<file path="config.mk">
export PLATFORM = ihp-sg13g2
export DESIGN_NAME = hs_byte_fifo_src_flat
export DESIGN_NICKNAME = d
export VERILOG_FILES = /design/src/rtl/hs_pkg.sv /design/src/rtl/hs_byte_fifo_src_if.sv /design/src/rtl/hs_stall_wdog.sv /design/src/rtl/hs_byte_fifo_src.sv /design/src/flat_wrapper.sv
export SDC_FILE = /design/constraint.sdc
export NUM_CORES = 1
export LEC_CHECK = 0
export BUFFER_PORTS_ARGS = -buffer_cell sg13g2_buf_2
export CAP_MARGIN = 30
export CELL_PAD_IN_SITES_DETAIL_PLACEMENT = 1
export CELL_PAD_IN_SITES_GLOBAL_PLACEMENT = 1
export CORE_AREA = 30 30 166 169
export DETAILED_ROUTE_END_ITERATION = 10
export DIE_AREA = 0 0 196 199
export PLACE_DENSITY_LB_ADDON = 0.08
export SLEW_MARGIN = 5
export SYNTH_ARGS = -nofsm -noshare
export SYNTH_HDL_FRONTEND = slang
export SYNTH_SLANG_ARGS = --single-unit
</file>
<file path="constraint.sdc">
create_clock -name clk -period 3.5 [get_ports clk]
set_input_delay 0.175 -clock clk [delete_from_list [all_inputs] [get_ports clk]]
set_output_delay 0.175 -clock clk [all_outputs]
set_load 0.03 [all_outputs]
</file>
<file path="src/rtl/hs_pkg.sv">
// Shared definitions for the byte valid/ready channel: byte width, byte type,
// and the default stall watchdog limit.
package hs_pkg;

  localparam int DATA_W = 8;

  typedef logic [DATA_W-1:0] hs_data_t;

  localparam int STALL_LIMIT_DEFAULT = 16;

endpackage

</file>
<file path="src/rtl/hs_byte_fifo_src_if.sv">
// Byte channel bundle: producer side (in_*) and responder side (valid/data/ready).
// The master modport is the FIFO source stage and the slave modport is its environment.
interface hs_byte_fifo_src_if;
  import hs_pkg::*;

  logic     in_valid;
  hs_data_t in_data;
  logic     in_ready;
  logic     valid;
  hs_data_t data;
  logic     ready;

  modport master (
    input  in_valid,
    input  in_data,
    input  ready,
    output in_ready,
    output valid,
    output data
  );

  modport slave (
    output in_valid,
    output in_data,
    output ready,
    input  in_ready,
    input  valid,
    input  data
  );

endinterface

</file>
<file path="src/rtl/hs_stall_wdog.sv">
// Stall watchdog: counts consecutive cycles where the head byte is offered but
// not taken, and raises a sticky error once the count reaches STALL_LIMIT.
module hs_stall_wdog #(
  parameter int STALL_LIMIT = 16
) (
  input  logic clk,
  input  logic rst,
  input  logic valid,
  input  logic ready,
  output logic stall_err
);

  localparam int CW = $clog2(STALL_LIMIT + 1);

  logic [CW-1:0] cnt_q, cnt_d;
  logic          stall_q, stall_d;
  logic          stalled;

  assign stalled   = valid && !ready;
  assign stall_err = stall_q;

  // Next count (saturating, cleared whenever the stall is broken) and sticky flag
  always_comb begin
    cnt_d   = '0;
    stall_d = stall_q;
    if (stalled) begin
      if (cnt_q != CW'(STALL_LIMIT)) begin
        cnt_d = cnt_q + CW'(1);
      end else begin
        cnt_d = cnt_q;
      end
      if (cnt_q == CW'(STALL_LIMIT - 1)) begin
        stall_d = 1'b1;
      end
    end
  end

  // Counter and flag registers, cleared only by reset
  always_ff @(posedge clk or posedge rst) begin
    if (rst) begin
      cnt_q   <= '0;
      stall_q <= 1'b0;
    end else begin
      cnt_q   <= cnt_d;
      stall_q <= stall_d;
    end
  end

endmodule

</file>
<file path="src/rtl/hs_byte_fifo_src.sv">
// Byte FIFO source stage: buffers producer bytes and presents the head byte
// first-word fall-through on the valid/ready channel. A full FIFO refuses pushes
// even when a pop happens in the same cycle, giving a one-cycle bubble.
// Optional feature macro: HS_STALL_WDOG_EN enables the stall watchdog; when
// undefined stall_err is tied low and no watchdog logic exists.
module hs_byte_fifo_src
  import hs_pkg::*;
#(
  parameter int DEPTH = 8
`ifdef HS_STALL_WDOG_EN
  , parameter int STALL_LIMIT = STALL_LIMIT_DEFAULT
`endif
) (
  input  logic                       clk,
  input  logic                       rst,
  hs_byte_fifo_src_if.master         ch,
  output logic [$clog2(DEPTH):0]     level,
  output logic                       stall_err
);

  localparam int AW = $clog2(DEPTH);

  logic [AW-1:0] wr_ptr_q, wr_ptr_d;
  logic [AW-1:0] rd_ptr_q, rd_ptr_d;
  logic [AW:0]   level_q, level_d;
  hs_data_t      mem_q [DEPTH];

  logic full;
  logic empty;
  logic push;
  logic pop;

  assign full  = (level_q == (AW+1)'(DEPTH));
  assign empty = (level_q == '0);

  assign ch.in_ready = !rst && !full;
  assign ch.valid    = !empty;
  assign ch.data     = mem_q[rd_ptr_q];
  assign level       = level_q;

  assign push = ch.in_valid && ch.in_ready;
  assign pop  = ch.valid && ch.ready;

  // Pointer advance and occupancy update from this cycle's push/pop
  always_comb begin
    wr_ptr_d = wr_ptr_q;
    rd_ptr_d = rd_ptr_q;
    level_d  = level_q;
    if (push) begin
      wr_ptr_d = wr_ptr_q + AW'(1);
    end
    if (pop) begin
      rd_ptr_d = rd_ptr_q + AW'(1);
    end
    case ({push, pop})
      2'b10:   level_d = level_q + (AW+1)'(1);
      2'b01:   level_d = level_q - (AW+1)'(1);
      default: level_d = level_q;
    endcase
  end

  // Control registers; reset empties the FIFO so valid drops immediately
  always_ff @(posedge clk or posedge rst) begin
    if (rst) begin
      wr_ptr_q <= '0;
      rd_ptr_q <= '0;
      level_q  <= '0;
    end else begin
      wr_ptr_q <= wr_ptr_d;
      rd_ptr_q <= rd_ptr_d;
      level_q  <= level_d;
    end
  end

  // Byte storage; the head slot is never the write target unless the FIFO is empty
  always_ff @(posedge clk) begin
    if (push) begin
      mem_q[wr_ptr_q] <= ch.in_data;
    end
  end

`ifdef HS_STALL_WDOG_EN
  hs_stall_wdog #(
    .STALL_LIMIT (STALL_LIMIT)
  ) u_wdog (
    .clk       (clk),
    .rst       (rst),
    .valid     (ch.valid),
    .ready     (ch.ready),
    .stall_err (stall_err)
  );
`else
  assign stall_err = 1'b0;
`endif

endmodule

</file>
<file path="src/flat_wrapper.sv">
// flat-port wrapper written by rule: the top's interface ports become plain ports
module hs_byte_fifo_src_flat import hs_pkg::*;
#(
  parameter int DEPTH = 8

)
  (clk, rst, level, stall_err, ch_in_valid, ch_in_data, ch_ready, ch_in_ready, ch_valid, ch_data);
  hs_byte_fifo_src_if ch_i ();
  input  logic clk;
  input  logic rst;
  output logic [$clog2(DEPTH):0] level;
  output logic stall_err;
  input wire logic [$bits(ch_i.in_valid)-1:0] ch_in_valid;
  input wire logic [$bits(ch_i.in_data)-1:0] ch_in_data;
  input wire logic [$bits(ch_i.ready)-1:0] ch_ready;
  output wire logic [$bits(ch_i.in_ready)-1:0] ch_in_ready;
  output wire logic [$bits(ch_i.valid)-1:0] ch_valid;
  output wire logic [$bits(ch_i.data)-1:0] ch_data;
  assign ch_i.in_valid = ch_in_valid;
  assign ch_i.in_data = ch_in_data;
  assign ch_i.ready = ch_ready;
  assign ch_in_ready = ch_i.in_ready;
  assign ch_valid = ch_i.valid;
  assign ch_data = ch_i.data;
  hs_byte_fifo_src #(.DEPTH(DEPTH)) u_core (.clk(clk), .rst(rst), .ch(ch_i), .level(level), .stall_err(stall_err));
endmodule
</file>
==> results of run 1 <==
[per-layer routing]
| metal | part of all wire (%) | GRT usage, % | wire (µm) |
|---|---|---|---|
| Metal3 | 47 | 6.998 | 5338 |
| Metal5 | 0 | 0 | 0 |
| Metal2 | 53 | 10.00 | 6082 |
| Metal4 | 0 | 0 | 0 |
[cells in the mapped netlist (2+ instances only)]
cell type / number / area (µm²)
dfrbpq_1: 74 / 3625
mux2_1: 73 / 1325
mux4_1: 16 / 609.6
a21oi_1: 8 / 72.58
buf_1: 7 / 50.80
buf_2: 7 / 63.50
inv_1: 6 / 32.66
nand4_1: 6 / 65.32
xnor2_1: 6 / 87.09
nand2_1: 4 / 29.03
o21ai_1: 4 / 36.29
a21o_1: 3 / 38.10
nor3_1: 3 / 27.22
nor4_2: 3 / 65.32
nor2_1: 2 / 14.52
[layout by cell type, fill, tap and decap left out]
cell type	instances
xor2_1	1
nor4_2	3
mux4_1	16
tiehi	64
nor3_2	1
buf_1	11
tielo	1
nor3_1	3
buf_4	1
o21ai_1	4
mux2_1	73
buf_8	16
a221oi_1	1
inv_1	12
dfrbpq_1	74
buf_2	25
nand3_1	1
nor2b_1	1
nand2_1	4
or4_1	1
nor2_1	2
nand3b_1	1
nand4_1	6
nand2b_2	1
a21oi_1	8
or2_1	1
and4_1	1
xnor2_1	6
a21o_1	3
[per-stage QoR]
step	total power (W)	hold WS, ps	cells	utilization, %	area (µm²)
5_1_grt	0.003692	65.19	342	39.95	7359
2_1_floorplan	0.002661	298.6	299	-	6780
3_5_place_dp	0.002957	294.6	319	37.65	6935
6_report	0.003496	87.87	342	39.95	7359
4_1_cts	0.003556	77.80	342	39.95	7359
3_3_place_gp	0.002953	298.8	319	37.65	6935
[how the worst max path moves through the flow]
stage	start	to	slack (ps)	cells after the start
after detailed placement	rst	u_core.mem_q[7][0]	1650	5
after global placement	rst	u_core.mem_q[7][3]	1660	5
final	u_core.level[2]	u_core.mem_q[6][4]	1730	4
after CTS	u_core.level[2]	u_core.mem_q[7][4]	1660	4
after global routing	u_core.level[2]	u_core.mem_q[7][4]	1540	4
after floorplan	u_core.level[1]	u_core.mem_q[0][0]	2180	6
[cell type report]
type	count	area share [%]
sequential	74	49.26
multi-input combinational	138	33.95
tie	65	6.410
clock buffer	17	5.325
timing repair buffer	36	4.167
clock inverter	6	0.4438
inverter	6	0.4438
[worst register-to-register path, stage delays in order, from the launching register on]
cell,delay [ps]
dfrbpq_1,260
nor3_1,110
a21oi_1,210
nand4_1,790
mux2_1,280
[kinds of logic after synthesis]
group,count (synthesis)
XOR/XNOR,7
flip-flops,74
AND/OR/NAND/NOR,26
buffers and inverters,22
AO/OA/AOI/OAI,16
multiplexers,89
other,2
[power by group]
group          switching [W]  internal, W
clock network       0.000235     0.000349
logic               0.000447     0.000598
registers           0.000164      0.00170
total               0.000846      0.00265
[sequential cells by signal (all words and copies together), names as in the netlist]
name / cells
u_core.mem_q: 64
u_core.level: 4
u_core.rd_ptr_q: 3
u_core.wr_ptr_q: 3
==> flow_summary_export.csv, run 1 <==
group,metric,value,unit
run_status,status,"finished, violations left",
run_status,violations,"max-fanout violations",
clocking,h-tree-depth,4,
synthesis,synthSimpleGateAreaFrac,4.763,%
route,vias,2003,
floorplan,start_util,34.33,%
floorplan,tap_cells,0,
min_path,holdPathEnd,"u_core.mem_q[7][3]",
final_layout,nNetsFinal,350,
min_path,min-delay-start,"ch_in_data[3]",
sta,rsz0062_at_grt,"no",
sta,period_minus_slack,1772,ps
critical_path,cp_data_required_time,3710,ps
sta,drv_fanout,1,
sta,slew_headroom,63.85,%
power,ir_drop,2.634,mV
clocking,cts_tree,"done",
critical_path,r2r_setup_slack,1730,ps
critical_path,path_delay_family,"simple AND/OR/NAND/NOR gates",
min_path,hold_path.class,"in2reg",
synthesis,ys_seq_elements,74,
critical_path,cp-start-kind,"flip-flop",
synthesis,synth_warnings,1,
sta,fmax,564.3,MHz
sta,setup_viol,0,
clocking,cts_hold_buf,0,
critical_path,cp_slowest_cell,"nand4_1",
grt,grt_pass1_wl,17450,µm
route,drt-initial-drc-count,101,
clocking,path_clk_slew,30,ps
place,io_buffer_count,25,
clocking,ctsLongestPathBuffers,2,
sta,clock_skew,5.492,ps
final_layout,drive_gt1_share,13.74,%
grt,grt_usage,4.167,%
critical_path,path_cells,"nor3_1 -> a21oi_1 -> nand4_1 -> mux2_1",
floorplan,design.die.area,39000,µm²
grt,gr-total-overflow,0,
synthesis,ys.flop_type,"dfrbpq_1",
sta,tns,0,ps
floorplan,coreArea,18420,µm²
power,leakagePower,709.1,nW
synthesis,syn-cell-area,6323,µm²
min_path,min_path_cells,2,
final_layout,antenna_cells,0,
final_layout,fillers,1189,
sta,slew_violations,0,
final_layout,regArea,3625,µm²
route,avgViaCountPerCell,5.857,
clocking,numCtsBuffers,17,
synthesis,synth_compound_area_share,2.554,%
critical_path,worstPathArrival,1980,ps
route,drc_errors,0,
synthesis,synth.avg_cell_area,26.79,µm²
clocking,cts_root_buffer,"buf_4",
route,wl_per_cell,33.39,µm
synthesis,ys_types,29,
clocking,cts_resized,0,
flow_run,drv_cap,0,
synthesis,synth_comb_area_leader,"multiplexers",
critical_path,critical_path_class,"reg2reg",
synthesis,synth-xor-area-share,1.607,%
final_layout,multi_input_area,2498,µm²
sta,post-route-period-util,50.63,%
place,routabilityCongestion,0.4879,
sta,tightest_slew,906.5,ps
critical_path,worstPathMaxFanout,8,
sta,fin_ws,1728,ps
final_layout,syn_to_final_growth,16.38,%
clocking,cts_sinks,74,
synthesis,syn_inst,236,
clocking,clock_latency,330,ps
place,detailedPlace.worstSlack,1651,ps
critical_path,end_kind,"flip-flop",
grt,antenna_found_initial,0,
floorplan,ios,27,
route,ant_nets,0,
route,drt-total-wl,11420,µm
clocking,cts_setup_buffers,0,
sta,hold_viol,0,
critical_path,timing.rr.end,"u_core.mem_q[6][4]",
floorplan,row_count,36,
grt,grt_max_degree,17,
critical_path,cp_num_buf_inv,0,
grt,grt_pass1_vias,2320,
critical_path,critPathMaxStageDelay,790,ps
critical_path,rr_worst_depth,4,
critical_path,reg2reg_from,"u_core.level[2]",
place,place_hpwl,7774,µm
floorplan,die_x,196,µm
route,firstDrtPassIters,4,
synthesis,ys_seq_area_share,57.33,%
floorplan,die_h,199,µm
power,powerDensity,475.1,nW/µm²
synthesis,synth.mux.area_fraction,30.59,%
(Power assumes the default switching activity.)
==> inputs of run 2 (changes only) <==
==> constraint.sdc (replaced) <==
create_clock -name clk -period 1.75 [get_ports clk]
set_input_delay 0.0875 -clock clk [delete_from_list [all_inputs] [get_ports clk]]
set_output_delay 0.0875 -clock clk [all_outputs]
set_load 0.03 [all_outputs]
==> flow_summary_export.csv, run 2 (synthesis results as in run 1) <==
group,metric,value,unit
critical_path,critPathMaxStageDelay,620,ps
clocking,cts_root_buffer,"buf_4",
place,place_hpwl,8362,µm
sta,rsz0062_at_grt,"no",
final_layout,syn_to_final_growth,21.00,%
final_layout,largest-register,"u_core.mem_q",
floorplan,die_x,196,µm
critical_path,worstPathMaxFanout,8,
sta,clock_skew,6.792,ps
final_layout,drive_gt1_share,15.03,%
final_layout,layout_common_cells,"74 x dfrbpq_1, 73 x mux2_1, 64 x tiehi",
route,avgViaCountPerCell,5.762,
power,powerDensity,919.5,nW/µm²
grt,grt_max_degree,17,
power,ir_drop,7.110,mV
sta,tns,0,ps
route,ant_nets,0,
sta,drv_fanout,1,
route,drt-total-wl,11660,µm
grt,grt_usage,4.207,%
sta,period_minus_slack,1507,ps
clocking,cts_sinks,74,
flow_run,drv_cap,0,
sta,fmax,663.5,MHz
final_layout,nNetsFinal,374,
critical_path,cp_slowest_cell,"nand4_1",
grt,grt_pass1_vias,2391,
floorplan,coreArea,18420,µm²
critical_path,r2r_setup_slack,240,ps
critical_path,end_kind,"flip-flop",
run_status,status,"finished, violations left",
sta,post-route-period-util,86.12,%
clocking,path_clk_slew,30,ps
final_layout,largest_register_ffs,64,
place,routabilityCongestion,0.4851,
critical_path,path_cells,"nor3_1 -> a21oi_1 -> nand4_1 -> mux2_1",
floorplan,die_h,199,µm
final_layout,fillers,1173,
clocking,cts_tree,"done",
grt,grt_pass1_wl,17620,µm
route,drt-initial-drc-count,47,
grt,gr-total-overflow,0,
sta,slew_violations,0,
route,wl_per_cell,31.85,µm
sta,slew_headroom,72.77,%
min_path,holdPathEnd,"u_core.level[3]",
critical_path,reg2reg_from,"u_core.level[0]",
critical_path,rr_worst_depth,4,
min_path,min-delay-start,"ch_ready",
critical_path,worstPathArrival,1720,ps
route,firstDrtPassIters,4,
place,io_buffer_count,25,
sta,hold_viol,0,
floorplan,design.die.area,39000,µm²
place,detailedPlace.worstSlack,38.95,ps
grt,antenna_found_initial,0,
route,drc_errors,0,
critical_path,cp_data_required_time,1960,ps
floorplan,tap_cells,0,
clocking,ctsLongestPathBuffers,2,
critical_path,timing.rr.end,"u_core.mem_q[4][6]",
final_layout,antenna_cells,0,
clocking,clock_latency,340,ps
clocking,h-tree-depth,4,
sta,tightest_slew,682.8,ps
clocking,numCtsBuffers,17,
sta,setup_viol,0,
power,leakagePower,695.4,nW
critical_path,critical_path_class,"reg2reg",
floorplan,row_count,36,
floorplan,ios,27,
run_status,violations,"max-fanout violations",
min_path,hold_path.class,"in2reg",
route,vias,2109,
critical_path,cp-start-kind,"flip-flop",
min_path,min_path_cells,4,
floorplan,start_util,34.33,%
sta,fin_ws,242.9,ps
final_layout,layout.cells.most_common,"dfrbpq_1",
==> run 2: changes by cell type in the layout (fill, tap and decap cells not counted), sizes merged <==
| cell | delta |
|---|---|
| dlygate4sd3 | +8 |
| buf | +16 |
==> run 2: per-layer routing <==
| layer | share of wire [%] | wire length, µm | track usage (%) | up-vias |
|---|---|---|---|---|
| Metal5 | 0 | 0 | 0 | - |
| Metal4 | 0.64 | 75 | 0 | 0 |
| Metal3 | 48 | 5588 | 7.295 | 10 |
| Metal2 | 51 | 5993 | 9.798 | 963 |
| Metal1 | - | - | - | 1136 |
==> run 2: worst max-delay path: cells and delay by family, from the launching register on <==
kind | cells | cell delay [ps]
AO/OA/AOI/OAI | 1 | 180
AND/OR/NAND/NOR | 2 | 720
multiplexers | 1 | 260
flip-flops | 1 | 230
==> run 2: how the worst max path moves through the flow <==
stage | start | endpoint | slack, ps | cells after the start
after global placement | u_core.level[0] | u_core.mem_q[6][5] | 60 | 4
after floorplan | u_core.level[1] | u_core.mem_q[0][0] | 430 | 6
after global routing | u_core.level[0] | u_core.mem_q[4][0] | 120 | 4
after detailed placement | u_core.level[0] | u_core.mem_q[5][2] | 40 | 4
after CTS | u_core.level[0] | u_core.mem_q[5][2] | 30 | 4
final | u_core.level[0] | u_core.mem_q[4][6] | 240 | 4
==> run 2: metrics by stage <==
| step | instance area [µm²] | util [%] | hold WS (ps) | total power (W) | instances |
|---|---|---|---|---|---|
| 4_1_cts | 7566 | 41.08 | 6.136 | 0.007151 | 360 |
| 6_report | 7651 | 41.54 | 62.54 | 0.007036 | 366 |
| 3_5_place_dp | 7044 | 38.24 | 311.3 | 0.005950 | 331 |
| 5_1_grt | 7651 | 41.54 | 95.88 | 0.007423 | 366 |
| 2_1_floorplan | 6780 | - | 216.7 | 0.005323 | 299 |
| 3_3_place_gp | 7044 | 38.24 | 308.5 | 0.005931 | 331 |
==> run 2: repair_timing <==
action	4_1_cts	5_1_grt
endpoints found under the hold margin	26	10
hold buffers	6	2
gates resized for setup	0	0
setup endpoints to repair	0	22
setup buffers	0	4
==> run 2: layout make-up <==
class	instances	area, µm²	share of cell area (%)
sequential	74	3625	47.38
multi-input combinational	138	2498	32.65
timing repair buffer	60	598.8	7.825
tie	65	471.7	6.166
clock buffer	17	391.9	5.122
clock inverter	6	32.66	0.4268
inverter	6	32.66	0.4268
==> run 2: power by group <==
| part | total, W | internal, W | switching (W) |
|---|---|---|---|
| sequential | 0.00372 | 0.00341 | 0.000313 |
| clock | 0.00117 | 0.000699 | 0.000467 |
| combinational | 0.00215 | 0.00122 | 0.000928 |
==> inputs of run 3 (changes only) <==
==> constraint.sdc (replaced) <==
create_clock -name clk -period 1.75 [get_ports clk]
set_input_delay 0.2625 -clock clk [delete_from_list [all_inputs] [get_ports clk]]
set_output_delay 0.2625 -clock clk [all_outputs]
set_load 0.03 [all_outputs]
==> flow_summary_export.csv, run 3 (synthesis results as in run 1) <==
group,metric,value,unit
grt,grt_pass1_wl,17520,µm
sta,hold_viol,0,
grt,grt_usage,4.123,%
sta,post-route-period-util,91.45,%
critical_path,critical_path_class,"reg2out",
sta,slew_violations,0,
sta,slew_headroom,87.70,%
floorplan,start_util,34.33,%
grt,gr-total-overflow,0,
critical_path,r2r_setup_slack,380,ps
floorplan,row_count,36,
critical_path,worstPathArrival,1340,ps
grt,antenna_found_initial,0,
final_layout,layout.cells.most_common,"dfrbpq_1",
sta,period_minus_slack,1600,ps
grt,grt_pass1_vias,2429,
final_layout,layout_common_cells,"74 x dfrbpq_1, 73 x mux2_1, 64 x tiehi",
sta,clock_skew,3.571,ps
clocking,h-tree-depth,4,
route,firstDrtPassIters,4,
final_layout,largest-register,"u_core.mem_q",
clocking,ctsLongestPathBuffers,2,
route,ant_nets,0,
sta,setup_viol,0,
place,routabilityCongestion,0.4852,
floorplan,design.die.area,39000,µm²
place,io_buffer_count,25,
power,leakagePower,700.7,nW
run_status,violations,"max-fanout violations",
floorplan,die_x,196,µm
grt,grt_max_degree,17,
final_layout,final_area,7479,µm²
critical_path,path_common_cell,"buf_2",
critical_path,cp_data_required_time,1490,ps
clocking,cts_root_buffer,"buf_4",
floorplan,die_h,199,µm
floorplan,coreArea,18420,µm²
final_layout,antenna_cells,0,
flow_run,drv_cap,0,
sta,fmax,624.8,MHz
sta,drv_fanout,1,
clocking,cts_tree,"done",
route,drc_errors,0,
route,drt-initial-drc-count,81,
critical_path,end_kind,"primary output",
clocking,cts_setup_buffers,0,
final_layout,nNetsFinal,366,
place,dpl_cell_area,7054,µm²
critical_path,worstPathMaxFanout,8,
floorplan,tap_cells,0,
sta,rsz0062_at_grt,"no",
route,avgViaCountPerCell,5.760,
final_layout,largest_register_ffs,64,
clocking,path_clk_slew,30,ps
power,powerDensity,937.1,nW/µm²
sta,hold_slack,182.2,ps
sta,tightest_slew,308.3,ps
final_layout,drive_gt1_share,13.69,%
min_path,hold_path.class,"in2reg",
clocking,cts_hold_buf,0,
critical_path,path_cells,"buf_2 -> mux4_1 -> mux2_1 -> buf_2",
clocking,clock_latency,330,ps
clocking,numCtsBuffers,17,
route,wl_per_cell,31.70,µm
power,ir_drop,5.128,mV
power,total_power,0.007008,W
floorplan,ios,27,
critical_path,cp_slowest_cell,"mux4_1",
run_status,status,"finished, violations left",
place,place_hpwl,8256,µm
sta,tns,0,ps
clocking,cts_resized,0,
clocking,cts_sinks,74,
route,vias,2062,
critical_path,critPathMaxStageDelay,300,ps
final_layout,fillers,1195,
critical_path,rr_worst_depth,5,
critical_path,cp-start-kind,"flip-flop",
final_layout,syn_to_final_growth,18.28,%
min_path,min_path_cells,2,
route,drt-total-wl,11350,µm
run 3: changes by cell type in the layout (fill, tap and decap cells not counted), sizes merged:
cell and change:
dlygate4sd3 -8
run 3: area by class of cell:
class | count | area, µm² | area share [%]
clock inverter | 6 | 32.66 | 0.4367
multi-input combinational | 138 | 2498 | 33.41
tie | 65 | 471.7 | 6.308
inverter | 6 | 32.66 | 0.4367
sequential | 74 | 3625 | 48.47
clock buffer | 17 | 391.9 | 5.240
timing repair buffer | 52 | 426.4 | 5.701
run 3: worst paths after layout:
| path | start | end |
|---|---|---|
| worst max-delay path | u_core.rd_ptr_q[0] | ch_data[0] |
| max in group asynchronous | rst | u_core.rd_ptr_q[1] |
| worst min register to register | u_core.wr_ptr_q[2] | u_core.wr_ptr_q[2] |
| worst min-delay path | ch_in_data[2] | u_core.mem_q[6][2] |
| min in group asynchronous | rst | u_core.level[2] |
| worst max register to register | u_core.level[0] | u_core.mem_q[7][4] |
run 3: where the power goes:
part	internal (W)	total, W	switching [W]
clock network	0.000698	0.00116	0.000459
registers	0.00341	0.00373	0.000324
logic	0.00120	0.00212	0.000922
total	0.00530	0.00701	0.00171
run 3: critical path: cells and delay by family (launching register included):
| kind | cells | cell delay [ps] |
|---|---|---|
| buf+inv | 2 | 370 |
| flops | 1 | 210 |
| mux | 2 | 430 |
run 3: per-layer routing:
| metal | track usage (%) | wire length, µm |
|---|---|---|
| Metal5 | 0 | 0 |
| Metal4 | 0 | 40 |
| Metal3 | 7.068 | 5260 |
| Metal2 | 9.707 | 6046 |
run 3: through the flow:
stage	worst slack (ps)	cells	utilization (%)
2_1_floorplan	433.2	299	-
3_3_place_gp	313.5	335	38.30
3_5_place_dp	279.4	335	38.30
4_1_cts	107.2	358	40.60
5_1_grt	36.61	358	40.60
6_report	149.6	358	40.60
